[config.mk]
export PLATFORM = ihp-sg13g2
export DESIGN_NAME = reg_file_swap
export DESIGN_NICKNAME = d
export VERILOG_FILES = /design/src/rtl/reg_file_swap.sv
export SDC_FILE = /design/constraint.sdc
export NUM_CORES = 1
export LEC_CHECK = 0
export BUFFER_PORTS_ARGS = -buffer_cell sg13g2_buf_2
export CAP_MARGIN = 20
export CORE_MARGIN = 24
export CORE_UTILIZATION = 64
export DETAILED_ROUTE_END_ITERATION = 10
export GPL_TIMING_DRIVEN = 0
export PLACE_DENSITY = 0.83
export SLEW_MARGIN = 30
export SYNTH_ARGS = -nofsm -noshare
export SYNTH_HDL_FRONTEND = slang
export SYNTH_SLANG_ARGS = --single-unit
[constraint.sdc]
create_clock -name clk -period 1.6 [get_ports clk]
set_input_delay 0.32 -clock clk [delete_from_list [all_inputs] [get_ports clk]]
set_output_delay 0.32 -clock clk [all_outputs]
set_load 0.01 [all_outputs]
[src/rtl/reg_file_swap.sv]
// -----------------------------------------------------------------------------
// reg_file_swap
//   DEPTH x DW register file (DEPTH = 2**AW) with two combinational read ports,
//   a dedicated reg-0 (accumulator) output, a write-accept handshake, and an
//   atomic two-register swap engine built as a 2-state FSM (IDLE / COMMIT).
//
// Parameters
//   DW  data width in bits
//   AW  address width; DEPTH = 2**AW
//
// Ports
//   clk, rst_n            clock (posedge) / asynchronous active-low clear
//   wr_en, wr_addr,
//   dat_in, wr_ok         write request; wr_ok says the write lands at the
//                         next posedge (combinational accept)
//   rd_addrA, datA_out    read port A (combinational)
//   rd_addrB, datB_out    read port B (combinational)
//   dat0_out              contents of register 0
//   swap_req, swap_a,
//   swap_b                swap request and operand addresses (sampled in IDLE)
//   swap_busy             high while the swap is in COMMIT
//   swap_done             registered one-cycle pulse after the swap commits
//
// Configuration macro
//   BYPASS_EN  when defined, an accepted write is forwarded combinationally to
//              any read output whose address matches wr_addr (port A, port B,
//              reg 0). Swap results are never forwarded.
// -----------------------------------------------------------------------------
module reg_file_swap #(
  parameter int DW = 8,
  parameter int AW = 4
) (
  input  logic          clk,
  input  logic          rst_n,
  input  logic          wr_en,
  input  logic [AW-1:0] wr_addr,
  input  logic [DW-1:0] dat_in,
  output logic          wr_ok,
  input  logic [AW-1:0] rd_addrA,
  input  logic [AW-1:0] rd_addrB,
  output logic [DW-1:0] datA_out,
  output logic [DW-1:0] datB_out,
  output logic [DW-1:0] dat0_out,
  input  logic          swap_req,
  input  logic [AW-1:0] swap_a,
  input  logic [AW-1:0] swap_b,
  output logic          swap_busy,
  output logic          swap_done
);

  localparam int DEPTH = 2 ** AW;

  typedef enum logic {
    IDLE   = 1'b0,
    COMMIT = 1'b1
  } state_e;

  state_e        state_q, state_d;
  logic [DW-1:0] core_q [DEPTH];
  logic [DW-1:0] core_d [DEPTH];
  logic [AW-1:0] a_q, a_d, b_q, b_d;
  logic [DW-1:0] ta_q, ta_d, tb_q, tb_d;
  logic          swap_done_q, swap_done_d;
  logic          swap_start;

  // A swap request seen in IDLE starts a swap and wins over a same-cycle write.
  assign swap_start = swap_req && (state_q == IDLE);

  // Writes are refused while a swap is starting or committing, so a write and
  // a swap commit never target the storage in the same cycle.
  assign wr_ok = wr_en && rst_n && !swap_busy && !swap_start;

  // ---------------------------------------------------------------------------
  // FSM: state register
  // ---------------------------------------------------------------------------
  always_ff @(posedge clk or negedge rst_n) begin
    if (!rst_n) begin
      state_q <= IDLE;
    end else begin
      // NOTE: sequential state uses non-blocking assignments so every flop
      // samples pre-edge values regardless of process ordering.
      state_q <= state_d;
    end
  end

  // ---------------------------------------------------------------------------
  // FSM: next-state logic
  // ---------------------------------------------------------------------------
  always_comb begin
    // NOTE: default first so every path assigns state_d and no latch is inferred.
    state_d = state_q;
    case (state_q)
      IDLE:    if (swap_req) state_d = COMMIT;
      COMMIT:  state_d = IDLE;
      default: state_d = IDLE;
    endcase
  end

  // ---------------------------------------------------------------------------
  // FSM: outputs
  // ---------------------------------------------------------------------------
  always_comb begin
    swap_busy = (state_q == COMMIT);
    swap_done = swap_done_q;
  end

  // ---------------------------------------------------------------------------
  // Datapath next-state: operand latches, storage, done pulse
  // ---------------------------------------------------------------------------
  always_comb begin
    a_d         = a_q;
    b_d         = b_q;
    ta_d        = ta_q;
    tb_d        = tb_q;
    swap_done_d = (state_q == COMMIT);
    core_d      = core_q;

    // Capture addresses and pre-edge operand values when the swap starts.
    if (swap_start) begin
      a_d  = swap_a;
      b_d  = swap_b;
      ta_d = core_q[swap_a];
      tb_d = core_q[swap_b];
    end

    if (wr_ok) begin
      core_d[wr_addr] = dat_in;
    end

    // With a_q == b_q both assignments hit one register with the same value,
    // so a self-swap leaves the contents unchanged.
    if (state_q == COMMIT) begin
      core_d[a_q] = tb_q;
      core_d[b_q] = ta_q;
    end
  end

  always_ff @(posedge clk or negedge rst_n) begin
    if (!rst_n) begin
      a_q         <= '0;
      b_q         <= '0;
      ta_q        <= '0;
      tb_q        <= '0;
      swap_done_q <= 1'b0;
      // NOTE: the storage is built from flops (not a RAM macro) precisely so
      // the asynchronous clear can zero every register at once.
      for (int i = 0; i < DEPTH; i++) begin
        core_q[i] <= '0;
      end
    end else begin
      a_q         <= a_d;
      b_q         <= b_d;
      ta_q        <= ta_d;
      tb_q        <= tb_d;
      swap_done_q <= swap_done_d;
      for (int i = 0; i < DEPTH; i++) begin
        core_q[i] <= core_d[i];
      end
    end
  end

  // ---------------------------------------------------------------------------
  // Read ports
  // ---------------------------------------------------------------------------
`ifdef BYPASS_EN
  // Write-through forwarding: an accepted write is visible in the same cycle.
  always_comb begin
    datA_out = core_q[rd_addrA];
    datB_out = core_q[rd_addrB];
    dat0_out = core_q[0];
    if (wr_ok && (wr_addr == rd_addrA)) datA_out = dat_in;
    if (wr_ok && (wr_addr == rd_addrB)) datB_out = dat_in;
    if (wr_ok && (wr_addr == '0))       dat0_out = dat_in;
  end
`else
  // Stored contents only; new data appears after the write edge.
  always_comb begin
    datA_out = core_q[rd_addrA];
    datB_out = core_q[rd_addrB];
    dat0_out = core_q[0];
  end
`endif

endmodule
[ihp-sg13g2_excerpts/config.mk]
# Some lines of ihp-sg13g2/config.mk
# The design's config.mk overrides what is set with ?=.
export DONT_USE_CELLS += \
sg13g2_lgcp_1 \
sg13g2_sighold \
sg13g2_slgcp_1 \
sg13g2_dfrbp_2
export CORE_MARGIN ?= 17.5
export PLACE_DENSITY ?= 0.65
export MIN_ROUTING_LAYER    ?= Metal2
export MAX_ROUTING_LAYER    ?= Metal5
[ihp-sg13g2_excerpts/tech.lef]
# Some lines of ihp-sg13g2/lef/sg13g2_tech.lef
LAYER Metal1
  TYPE ROUTING ;
  DIRECTION HORIZONTAL ;
  PITCH 0.42 ;
  WIDTH 0.16 ;
END Metal1
LAYER Metal2
  TYPE ROUTING ;
  DIRECTION VERTICAL ;
  PITCH 0.48 ;
  WIDTH 0.20 ;
END Metal2
LAYER Metal3
  TYPE ROUTING ;
  DIRECTION HORIZONTAL ;
  PITCH 0.42 ;
  WIDTH 0.20 ;
END Metal3
LAYER Metal4
  TYPE ROUTING ;
  DIRECTION VERTICAL ;
  PITCH 0.48 ;
  WIDTH 0.20 ;
END Metal4
LAYER Metal5
  TYPE ROUTING ;
  DIRECTION HORIZONTAL ;
  PITCH 0.42 ;
  WIDTH 0.20 ;
END Metal5
# Some lines of ihp-sg13g2/lef/sg13g2_stdcell.lef
SITE CoreSite
  CLASS CORE ;
  SIZE 0.48 BY 3.78 ;
END CoreSite
[ihp-sg13g2_excerpts/setRC.tcl]
# Some lines of ihp-sg13g2/setRC.tcl
# Resistance in kohm and capacitance in pF, per um of wire. Final timing uses extracted values instead.
set_layer_rc -layer Metal2 -resistance 2.53519E-03 -capacitance 1.69121E-04
set_layer_rc -layer Metal3 -resistance 1.54329E-03 -capacitance 1.82832E-04
set_layer_rc -layer Metal4 -resistance 6.31424E-04 -capacitance 1.66454E-04
set_layer_rc -layer Metal5 -resistance 6.84051E-04 -capacitance 8.57431E-05
set_wire_rc -signal -resistance 2.07259E-03 -capacitance 1.73072E-04
set_wire_rc -clock -resistance 2.48603E-03 -capacitance 1.44812E-04
[ihp-sg13g2_excerpts/cells.lib]
/* An excerpt, not the whole library; the values are those that the flow read. Cells: for some kinds
   of gate, the type with the most total area after synthesis of run 1. Some cells of the worst
   setup path after synthesis of run 1 are included. Delay tables are given for some arcs of that
   path. Other cells, attributes and tables are omitted. */
/* ihp-sg13g2/lib/sg13g2_stdcell_typ_1p20V_25C.lib */
library (sg13g2_stdcell_typ_1p20V_25C) {
  delay_model : table_lookup;
  capacitive_load_unit (1,pf);
  leakage_power_unit : "1pW";
  time_unit : "1ns";
  voltage_unit : "1V";
  nom_temperature : 25;
  nom_voltage : 1.2;
  operating_conditions (sg13g2_stdcell_typ_1p20V_25C) {
    process : 1;
    temperature : 25;
    voltage : 1.2;
  }
  lu_table_template (TIMING_DELAY_7x7ds1) {
    variable_1 : input_net_transition;
    variable_2 : total_output_net_capacitance;
  }
  cell (sg13g2_buf_1) {
    area : 7.2576;
    cell_leakage_power : 110.317;
    pin (X) {
      direction : "output";
      function : "A";
      max_capacitance : 0.3;
    }
    pin (A) {
      direction : "input";
      capacitance : 0.00226339;
      rise_capacitance : 0.00229273;
      fall_capacitance : 0.00223405;
    }
  }
  cell (sg13g2_buf_2) {
    area : 9.072;
    pin (X) {
      direction : "output";
      function : "A";
      max_capacitance : 0.6;
      timing () {
        related_pin : "A";
        timing_sense : positive_unate;
        timing_type : combinational;
        cell_rise (TIMING_DELAY_7x7ds1) {
          index_1 ("0.0186, 0.0966, 0.174, 0.3294, 0.6408, 1.263, 2.5074");
          index_2 ("0.001, 0.0468, 0.078, 0.1296, 0.216, 0.36, 0.6");
          values ( \
            "0.0560683, 0.126202, 0.169967, 0.241918, 0.362315, 0.562233, 0.895548", \
            "0.0935084, 0.164723, 0.20844, 0.280341, 0.400506, 0.601202, 0.934418", \
            "0.117733, 0.190429, 0.234213, 0.306203, 0.42641, 0.626761, 0.960431", \
            "0.152792, 0.229717, 0.272788, 0.344359, 0.46425, 0.664215, 0.997503", \
            "0.200937, 0.287749, 0.330368, 0.401223, 0.520785, 0.719891, 1.05289", \
            "0.26609, 0.368462, 0.411913, 0.48229, 0.601108, 0.800279, 1.13212", \
            "0.354724, 0.48041, 0.528316, 0.600564, 0.719995, 0.917843, 1.24889" \
          );
        }
      }
    }
    pin (A) {
      direction : "input";
      capacitance : 0.00261926;
      rise_capacitance : 0.002663;
      fall_capacitance : 0.00257552;
    }
  }
  cell (sg13g2_dfrbpq_1) {
    area : 48.9888;
    cell_leakage_power : 510.516;
    pin (Q) {
      direction : "output";
      function : "IQ";
      max_capacitance : 0.3;
    }
    pin (CLK) {
      direction : "input";
      capacitance : 0.00276968;
      rise_capacitance : 0.00296935;
      fall_capacitance : 0.00253673;
    }
    pin (D) {
      direction : "input";
      capacitance : 0.00141962;
      rise_capacitance : 0.00140953;
      fall_capacitance : 0.00142972;
    }
    pin (RESET_B) {
      direction : "input";
      capacitance : 0.00508666;
      rise_capacitance : 0.00509659;
      fall_capacitance : 0.00507838;
    }
    ff (IQ,IQN) {
      clear : "RESET_B'";
      clocked_on : "CLK";
      next_state : "D";
    }
  }
  cell (sg13g2_mux2_1) {
    area : 18.144;
    cell_leakage_power : 246.339;
    pin (X) {
      direction : "output";
      function : "(!S*A0)+(S*A1)";
      max_capacitance : 0.3;
    }
    pin (A0) {
      direction : "input";
      capacitance : 0.00278055;
      rise_capacitance : 0.00282301;
      fall_capacitance : 0.00273808;
    }
    pin (A1) {
      direction : "input";
      capacitance : 0.00288461;
      rise_capacitance : 0.0029269;
      fall_capacitance : 0.00284232;
    }
    pin (S) {
      direction : "input";
      capacitance : 0.00505031;
      rise_capacitance : 0.00509659;
      fall_capacitance : 0.00500403;
    }
  }
  cell (sg13g2_mux4_1) {
    area : 38.1024;
    pin (X) {
      direction : "output";
      function : "(A0*(!S0*!S1))+(A1*(S0*!S1))+(A2*(!S0*S1))+(A3*(S0*S1))";
      max_capacitance : 0.3;
      timing () {
        related_pin : "A3";
        timing_sense : positive_unate;
        timing_type : combinational;
        cell_fall (TIMING_DELAY_7x7ds1) {
          index_1 ("0.0186, 0.0966, 0.174, 0.3294, 0.6408, 1.263, 2.5074");
          index_2 ("0.001, 0.0234, 0.039, 0.0648, 0.108, 0.18, 0.3");
          values ( \
            "0.171646, 0.252591, 0.292632, 0.35304, 0.450289, 0.609899, 0.875172", \
            "0.202228, 0.283032, 0.323331, 0.383775, 0.480932, 0.640871, 0.905893", \
            "0.227146, 0.308496, 0.348614, 0.409296, 0.506531, 0.666243, 0.931639", \
            "0.267934, 0.351823, 0.392339, 0.453465, 0.551104, 0.710953, 0.976282", \
            "0.329568, 0.418673, 0.460433, 0.522594, 0.620875, 0.781179, 1.04643", \
            "0.412592, 0.512076, 0.556659, 0.621203, 0.719968, 0.880527, 1.14614", \
            "0.519973, 0.63789, 0.687234, 0.755539, 0.857572, 1.0203, 1.2863" \
          );
        }
      }
    }
    pin (A0) {
      direction : "input";
      capacitance : 0.0027824;
      rise_capacitance : 0.00282588;
      fall_capacitance : 0.00273892;
    }
    pin (A1) {
      direction : "input";
      capacitance : 0.00275974;
      rise_capacitance : 0.00280055;
      fall_capacitance : 0.00271894;
    }
    pin (A2) {
      direction : "input";
      capacitance : 0.00278105;
      rise_capacitance : 0.0028228;
      fall_capacitance : 0.0027393;
    }
    pin (A3) {
      direction : "input";
      capacitance : 0.00284281;
      rise_capacitance : 0.00288339;
      fall_capacitance : 0.00280222;
    }
    pin (S0) {
      direction : "input";
      capacitance : 0.00824878;
      rise_capacitance : 0.00983066;
      fall_capacitance : 0.0066669;
    }
    pin (S1) {
      direction : "input";
      capacitance : 0.00501805;
      rise_capacitance : 0.0050733;
      fall_capacitance : 0.0049628;
    }
  }
}
# Word-level counts from Yosys, hierarchy flattened
# Index checks and enable logic that the tools add are counted.
dict set report totals {
  out_inout_bits 27
  word_cells 74
  input_bits 32
  regBits 154
}
dict set report op_classes {
  bitwise 8
  reduce_logical 9
  muxes 25
  magnitude_cmp 10
}
# op count
set ops {}
lappend ops {{bitwise mux 128 bit} 3}
lappend ops {{two-way mux 128 bit} 2}
lappend ops {{binary-select mux 8 bit (select 4 bit)} 4}
lappend ops {{demux 8 bit (select 4 bit)} 3}
lappend ops {{two-way mux 8 bit} 11}
lappend ops {{>= comparator 5 bit, second input constant} 7}
lappend ops {{NOT 4 -> 5 bit} 7}
lappend ops {{less-than comparator 5 x 1 -> 1 bit, second input constant} 3}
lappend ops {{logical AND 1 bit} 7}
lappend ops {{zero test 1 bit} 2}
lappend ops {{case mux 1 bit (2 select lines)} 1}
lappend ops {{two-way mux 1 bit} 1}
lappend ops {{NOT 1 bit} 1}

# Depth between registers and ports, before layout
# Gate-level depths: netlist of run 1.
dict set report depth {
  ltp_word 10
  depth_mapped 10
  mapped_depth_nobuf 7
}

# Worst setup path after synthesis of run 1
# No wires, ideal clock.
dict set report synth_timing {
  path_type {input to output}
  startpoint {in rd_addrA[2]}
  endpoint {out datA_out[0]}
  t_arrival_ns 1.117
  cell_stages 4
  path_buffers 2
  path_slack_ns 0.163
  t_required_ns 1.280
  path_cell_list {buf_2 > buf_2 > mux4_1 > mux4_1}
}
dict set report synth_via {
  elab_chain_cells 4
}
# element line_no
set synth_lines {}
lappend synth_lines {{from (decl)} 39} ;# input logic [AW-1:0] rd_addrA,
lappend synth_lines {{NOT 4 -> 5 bit (not written as such)} 178} ;# datA_out = core_q[rd_addrA];
lappend synth_lines {{binary-select mux 8 bit (select 4 bit)} 178}
lappend synth_lines {{two-way mux 8 bit (not written as such) (2 in series)} 178}
lappend synth_lines {{to (decl)} 41} ;# output logic [DW-1:0] datA_out,
# Every way passes these cells. The select of a mux whose other input is x is not followed.

# Worst setup path after layout of run 1
dict set report layout_timing {
  startpoint {in swap_a[0]}
  endpoint {reg ta_q[6]}
}
dict set report layout_via {
  elab_chain_cells 4
}
# element line_no
set layout_lines {}
lappend layout_lines {{from (decl)} 45} ;# input logic [AW-1:0] swap_a,
lappend layout_lines {{NOT 4 -> 5 bit (not written as such)} 122} ;# ta_d = core_q[swap_a];
lappend layout_lines {{binary-select mux 8 bit (select 4 bit)} 122}
lappend layout_lines {{two-way mux 8 bit (not written as such) (2 in series)} 122}
lappend layout_lines {{to (signal assigned)} 153} ;# ta_q <= ta_d;
lappend layout_lines {{to (decl)} 62} ;# logic [DW-1:0] ta_q, ta_d, tb_q, tb_d;
# Every way passes these cells. The select of a mux whose other input is x is not followed.
# A chain may end at the register's enable or synchronous reset.

# Use of the excerpt's cells after synthesis of run 1
# cell count area_um2
set synth_cell_usage {}
lappend synth_cell_usage {dfrbpq_1 154 7544.3}
lappend synth_cell_usage {mux2_1 244 4427.1}
lappend synth_cell_usage {mux4_1 114 4343.7}
lappend synth_cell_usage {buf_1 212 1538.6}
lappend synth_cell_usage {buf_2 45 408.2}
lappend synth_cell_usage {{types not in the excerpt (30)} 681 6931.0}
lappend synth_cell_usage {{all cells} 1450 25193.0}

# Cell delays on the worst setup path before layout of run 1
# No wires, ideal clock.
dict set report synth_path_start {
  path_type {input to output}
  port_arrival_ns 0.3200
}
# cell arc edge_in_out in_slew_ns fanout output_load_pF cell_delay_ns
set synth_arcs {}
lappend synth_arcs {buf_2 {A -> X} {rise -> rise} 0.0000 5 0.0276 0.0878}
lappend synth_arcs {buf_2 {A -> X} {rise -> rise} 0.0664 10 0.0983 0.2218}
lappend synth_arcs {mux4_1 {S0 -> X} {rise -> fall} 0.2082 1 0.0028 0.2744}
lappend synth_arcs {mux4_1 {A3 -> X} {fall -> fall} 0.0406 1 0.0100 0.2128}
dict set report synth_path_end {
  t_arrival_ns 1.1168
  t_required_ns 1.2800
  path_slack_ns 0.1632
}

==> flow_metrics.py, run 1 <==
metrics = {
    "synth": {
        "synth_cell_types": 35,
        "syn_inst": 1450,
        "syn_avg_cell_area_sq_um": 17.38,
        "ys_seq_area_share_pct": 29.95,
        "syn-num-nets": 1482,
        "yosys_warnings": 1,
        "synthesis.area_sq_um": 25200,
        "yosys.area.top_type_share_pct": 29.95,
        "yosysTopAreaCell": "dfrbpq_1",
        "ys_ff_latch": 154,
        "synth.area.top_cells": "dfrbpq_1 (30%), mux2_1 (18%), mux4_1 (17%)",
    },
    "routing": {
        "wl_microns": 79690,
        "routed_via_density": 8.484,
        "postRouteAntennaNets": 0,
        "drc_errors": 0,
        "vias": 13640,
        "wl_per_cell_microns": 49.56,
        "drtPass1Iterations": 5,
        "drt_iter0_markers": 1674,
    },
    "cells_and_area": {
        "fillers": 1567,
        "stdcell_count": 1608,
        "drive_gt1_share_pct": 16.92,
        "antenna_cells": 0,
        "layout.nets": 1636,
        "layout_common_cells": "mux2_1 (244), buf_1 (236), dfrbpq_1 (153)",
        "area_growth_pct": 11.28,
        "layout_commonest_cell": "mux2_1",
        "final_util_pct": 73.37,
    },
    "worst_setup_path": {
        "cp.arrival_ps": 1860,
        "critPathKind": "input port to register",
        "critPathRequiredTime_ps": 1830,
        "cp-start-kind": "input port",
        "end_kind": "register",
        "crit_fanout": 8,
    },
    "clock_network": {
        "cts-buffers-inserted": 49,
        "cts_tree": "done",
        "numClockSinks": 154,
        "ctsHoldBuffers": 0,
        "clock_latency_ps": 380,
        "ctsLongestPathBuffers": 3,
        "htree_levels": 5,
        "cts-root-buf": "buf_8",
        "clk_pin_slew_worst_paths_ps": 30,
    },
    "floorplanning": {
        "chipWidth_microns": 246.4,
        "rows": 51,
        "die_y_microns": 246.4,
        "pin_count": 59,
        "core_sq_um": 38220,
        "taps": 0,
        "start_util_pct": 65.93,
        "die-area_sq_um": 60720,
    },
    "power_and_ir_drop": {
        "power_mw": 21.02,
        "peakVddDrop_v": 0.01379,
        "p_leak_nw": 879.5,
        "power_density_nw_per_um2": 749.7,
    },
    "placed_design": {
        "portBuffers": 30,
        "routabilityCongestion": 0.5902,
        "hpwlAfterDp_microns": 62770,
        "dp_cells": 1611,
    },
    "timing": {
        "period_needed_ps": 1629,
        "fanout_violations": 1,
        "drv_slew": 0,
        "fmax_mhz": 613.8,
        "clock_skew_ps": 8.258,
        "setup_viol": 1,
        "rsz0062_at_grt": "no",
        "max_slew_margin_pct": 78.89,
        "worst_pin_slew_ps": 529.2,
        "finalCritPeriodShare_pct": 101.8,
        "whs_ps": 224.3,
        "tns_ps": -29.14,
        "worst_slack_ps": -29.14,
        "finalHoldViolCount": 0,
    },
    "global_route": {
        "antenna_found_initial": 0,
        "grt_max_degree": 17,
        "grt-ovfl-total": 0,
        "grt_pass1_vias": 12850,
        "grt_pass1_wl_microns": 112000,
        "grt_usage_pct": 16.88,
    },
    "outcome": {
        "outcome": "finished, violations left",
        "violations": "max-fanout violations, negative setup slack",
    },
    "worst_hold_path": {
        "hold_class": "register to register",
    },
    "run": {
        "max_cap_viol_count": 0,
    },
}
## per-stage QoR
| step | setup slack (ps) | instance area [sq um] |
|---|---|---|
| 3_3_place_gp | -1596 | 25470 |
| 2_1_floorplan | 163.2 | 25200 |
| 3_5_place_dp | -987.6 | 26420 |
| 5_1_grt | 0.1654 | 28040 |
| 4_1_cts | 0.3988 | 28330 |
| 6_report | -29.14 | 28040 |
## area by class of cell
| class | count | area (sq um) | area share, % |
|---|---|---|---|
| multi-input combinational | 951 | 14390 | 51.31 |
| buffer | 269 | 2925 | 10.43 |
| inverter | 17 | 94.35 | 0.3365 |
| clock inverter | 6 | 32.66 | 0.1165 |
| clock buffer | 49 | 1504 | 5.364 |
| timing repair buffer | 162 | 1551 | 5.533 |
| sequential | 154 | 7546 | 26.91 |
## what timing repair did
| item | in CTS | in global routing |
|---|---|---|
| setup buffers | 0 | 2 |
| endpoints found under the setup margin | 154 | 92 |
| gates cloned | 0 | 0 |
| resized for setup | 77 | 29 |
| pin swaps | 0 | 1 |
## worst paths after layout
path | from | end | slack [ps] | cells past startpoint
max | swap_a[0] | ta_q[6] | -30 | 10
min | swap_busy | swap_done | 220 | 0
max reg2reg | swap_busy | core_q[94] | 60 | 8
min reg2reg | swap_busy | swap_done | 220 | 0
max in group asynchronous | rst_n | core_q[20] | 280 | 5
min in group asynchronous | rst_n | core_q[82] | 280 | 2
## synth_stat cells
master    count
or3_1         2
or4_1         5
mux4_1      114
nor3_2        1
nand3b_1      2
nand2b_2      5
buf_1       212
buf_2        45
nor4_2       11
a21o_1        5
buf_8        18
inv_1        16
nor4_1        2
nor2b_1      33
nand2_2       4
buf_16        1
nand3_1      13
o21ai_1     139
or2_1         6
dfrbpq_1    154
a221oi_1      8
nor2_2        1
and2_1        4
nor2b_2       2
inv_2         1
mux2_1      244
nand2_1     101
a21oi_1      38
nor3_1       18
nor2_1       37
a21oi_2       2
nand2b_1     56
nand4_1       3
buf_4        52
a22oi_1      95
## kinds of logic (layout without fill, tap and decap cells)
kind of cell	Yosys count	in the layout	synth area share (%)
AO/OA/AOI/OAI	287	287	11.29
multiplexers	358	358	34.81
flip-flops	154	154	29.95
buffers and inverters	345	503	12.96
AND/OR/NAND/NOR	306	306	10.98
## where the power goes
part	total [mW]	switching [mW]	internal, mW
Clock	4.41	1.43	2.98
Combinational	8.06	4.03	4.03
Sequential	8.56	1.02	7.54
## flip-flops by register name (all words and copies together), names as in the netlist
name	count
dat0_out	8
swap_busy	1
b_q	4
a_q	4
ta_q	8
swap_done	1
tb_q	8
core_q	120
## worst max-delay path, cell delays in order
cell and delay (ps):
buf_4 80, buf_1 210, buf_4 180, buf_2 170, buf_4 160, buf_1 230
o21ai_1 110, a221oi_1 220, a22oi_1 110, o21ai_1 70
## per-layer routing
metal	wire, microns	vias to the layer above	track usage [%]
Metal1	-	5709	-
Metal2	30750	6326	36.98
Metal3	33460	1421	25.97
Metal4	13650	187	5.371
Metal5	1821	-	0.7849
Power figures use the tool's default switching activity.
==> run 2, diff against run 1 <==
--- a/config.mk
+++ b/config.mk
@@ -12,6 +12,7 @@
 export DETAILED_ROUTE_END_ITERATION = 10
 export GPL_TIMING_DRIVEN = 0
 export PLACE_DENSITY = 0.83
+export SKIP_LAST_GASP = 1
 export SLEW_MARGIN = 30
 export SYNTH_ARGS = -nofsm -noshare
 export SYNTH_HDL_FRONTEND = slang
==> run 2 against run 1 <==
The run still ends with max-fanout violations, negative setup slack unresolved. Sequential share of layout area about the same. Maximum frequency down 0.45%. Setup slack worse by 7.4 ps. Critical path type unchanged.
==> flow_metrics.py, run 2 (synthesis gave the netlist of run 1 again) <==
metrics = {
    "routing": {
        "drtPass1Iterations": 6,
        "wl_per_cell_microns": 49.61,
        "postRouteAntennaNets": 0,
        "drc_errors": 0,
        "vias": 13630,
        "routed_via_density": 8.473,
        "drt_iter0_markers": 1705,
        "wl_microns": 79770,
    },
    "clock_network": {
        "clock_latency_ps": 380,
        "numClockSinks": 154,
        "htree_levels": 5,
        "cts-root-buf": "buf_8",
        "cts-buffers-inserted": 49,
        "ctsLongestPathBuffers": 3,
        "clk_pin_slew_worst_paths_ps": 30,
        "cts_tree": "done",
    },
    "placed_design": {
        "routabilityCongestion": 0.5902,
        "portBuffers": 30,
        "hpwlAfterDp_microns": 62770,
        "place_area_sq_um": 26420,
        "place_ws_ps": -987.6,
    },
    "floorplanning": {
        "die-area_sq_um": 60720,
        "chipWidth_microns": 246.4,
        "die_y_microns": 246.4,
        "core_sq_um": 38220,
        "taps": 0,
        "pin_count": 59,
        "start_util_pct": 65.93,
        "rows": 51,
    },
    "cells_and_area": {
        "layout.nets": 1636,
        "regMostFlops": "core_q",
        "final_area_sq_um": 28040,
        "drive_gt1_share_pct": 16.85,
        "largest_reg_flops": 120,
        "area_growth_pct": 11.28,
        "final_util_pct": 73.37,
        "antenna_cells": 0,
        "layout_commonest_cell": "mux2_1",
        "layout_common_cells": "mux2_1 (244), buf_1 (237), dfrbpq_1 (153)",
    },
    "worst_setup_path": {
        "r2r-end": "core_q[35]",
        "crit_path_end": "tb_q[2]",
        "worstSetupStartpoint": "swap_b[2]",
        "crit_fanout": 8,
        "worstReg2RegStart": "swap_busy",
        "reg2reg_setup_slack_ps": 70,
        "critPathRequiredTime_ps": 1830,
        "cp.arrival_ps": 1870,
        "cp-start-kind": "input port",
        "critPathKind": "input port to register",
        "end_kind": "register",
        "reg2regPathDepth": 7,
    },
    "timing": {
        "drv_slew": 0,
        "fanout_violations": 1,
        "setup_viol": 3,
        "worst_pin_slew_ps": 517.1,
        "max_slew_margin_pct": 79.38,
        "worst_slack_ps": -36.53,
        "fmax_mhz": 611.0,
        "period_needed_ps": 1637,
        "finalHoldViolCount": 0,
        "rsz0062_at_grt": "yes",
        "finalCritPeriodShare_pct": 102.3,
        "clock_skew_ps": 7.540,
    },
    "global_route": {
        "grt_max_degree": 17,
        "grt_pass1_vias": 12850,
        "grt-ovfl-total": 0,
        "grt_usage_pct": 16.88,
        "grt_pass1_wl_microns": 112000,
        "antenna_found_initial": 0,
    },
    "power_and_ir_drop": {
        "peakVddDrop_v": 0.01382,
        "power_density_nw_per_um2": 750.5,
        "p_leak_nw": 879.4,
        "power_mw": 21.04,
    },
    "outcome": {
        "violations": "max-fanout violations, negative setup slack",
        "outcome": "finished, violations left",
    },
    "run": {
        "max_cap_viol_count": 0,
    },
    "worst_hold_path": {
        "hold_class": "register to register",
    },
}
==> run 2: area by class of cell <==
cell class,instances,area (sq um)
multi-input cells,951,14390
clock buffers,49,1504
repair buffers,162,1550
clock inverters,6,32.66
fillers,1568,10180
flip-flops and latches,154,7546
inverters,17,94.35
plain buffers,269,2925
==> run 2: worst min-delay path by stage <==
stage               cells after the start  startpoint        end
floorplan                               0   swap_busy  swap_done
global placement                        0   swap_busy  swap_done
detailed placement                      0   swap_busy  swap_done
CTS                                     0   swap_busy  swap_done
global route                            0   swap_busy  swap_done
finish                                  0   swap_busy  swap_done
==> run 2: critical path: stages <==
cell,delay [ps]
buf_4,140
buf_4,150
buf_1,240
buf_4,210
buf_1,310
mux4_1,320
a21oi_1,90
a21oi_1,100
==> run 2: repair_timing <==
item | 4_1_cts | 5_1_grt
gates cloned | 0 | 0
hold buffers | 0 | 0
pin swaps | 0 | 1
setup buffers | 0 | 2
endpoints found under the setup margin | 154 | 92
resized for setup | 77 | 28
==> run 2: metrics by stage <==
stage	cells	hold slack [ps]	TNS (ps)
after floorplan	1450	229.0	0
after global placement	1480	212.8	-324960
after detailed placement	1611	219.6	-104120
after CTS	1664	228.9	0
after global routing	1608	237.9	-12.28
final	1608	224.0	-66.12
==> run 2: power by group <==
part           total [mW]  internal [mW]  switching [mW]
clock                4.41           2.98            1.43
combinational        8.07           4.03            4.04
sequential           8.57           7.54            1.03
total                21.0           14.5            6.50
==> run 2: per-layer routing <==
layer   global-route usage (%)  up-vias  routed length [microns]
Metal1                       -     5713                        -
Metal4                   5.371      181                    13630
Metal3                   25.97     1440                    33280
Metal2                   36.98     6291                    30930
Metal5                  0.7849        -                     1929
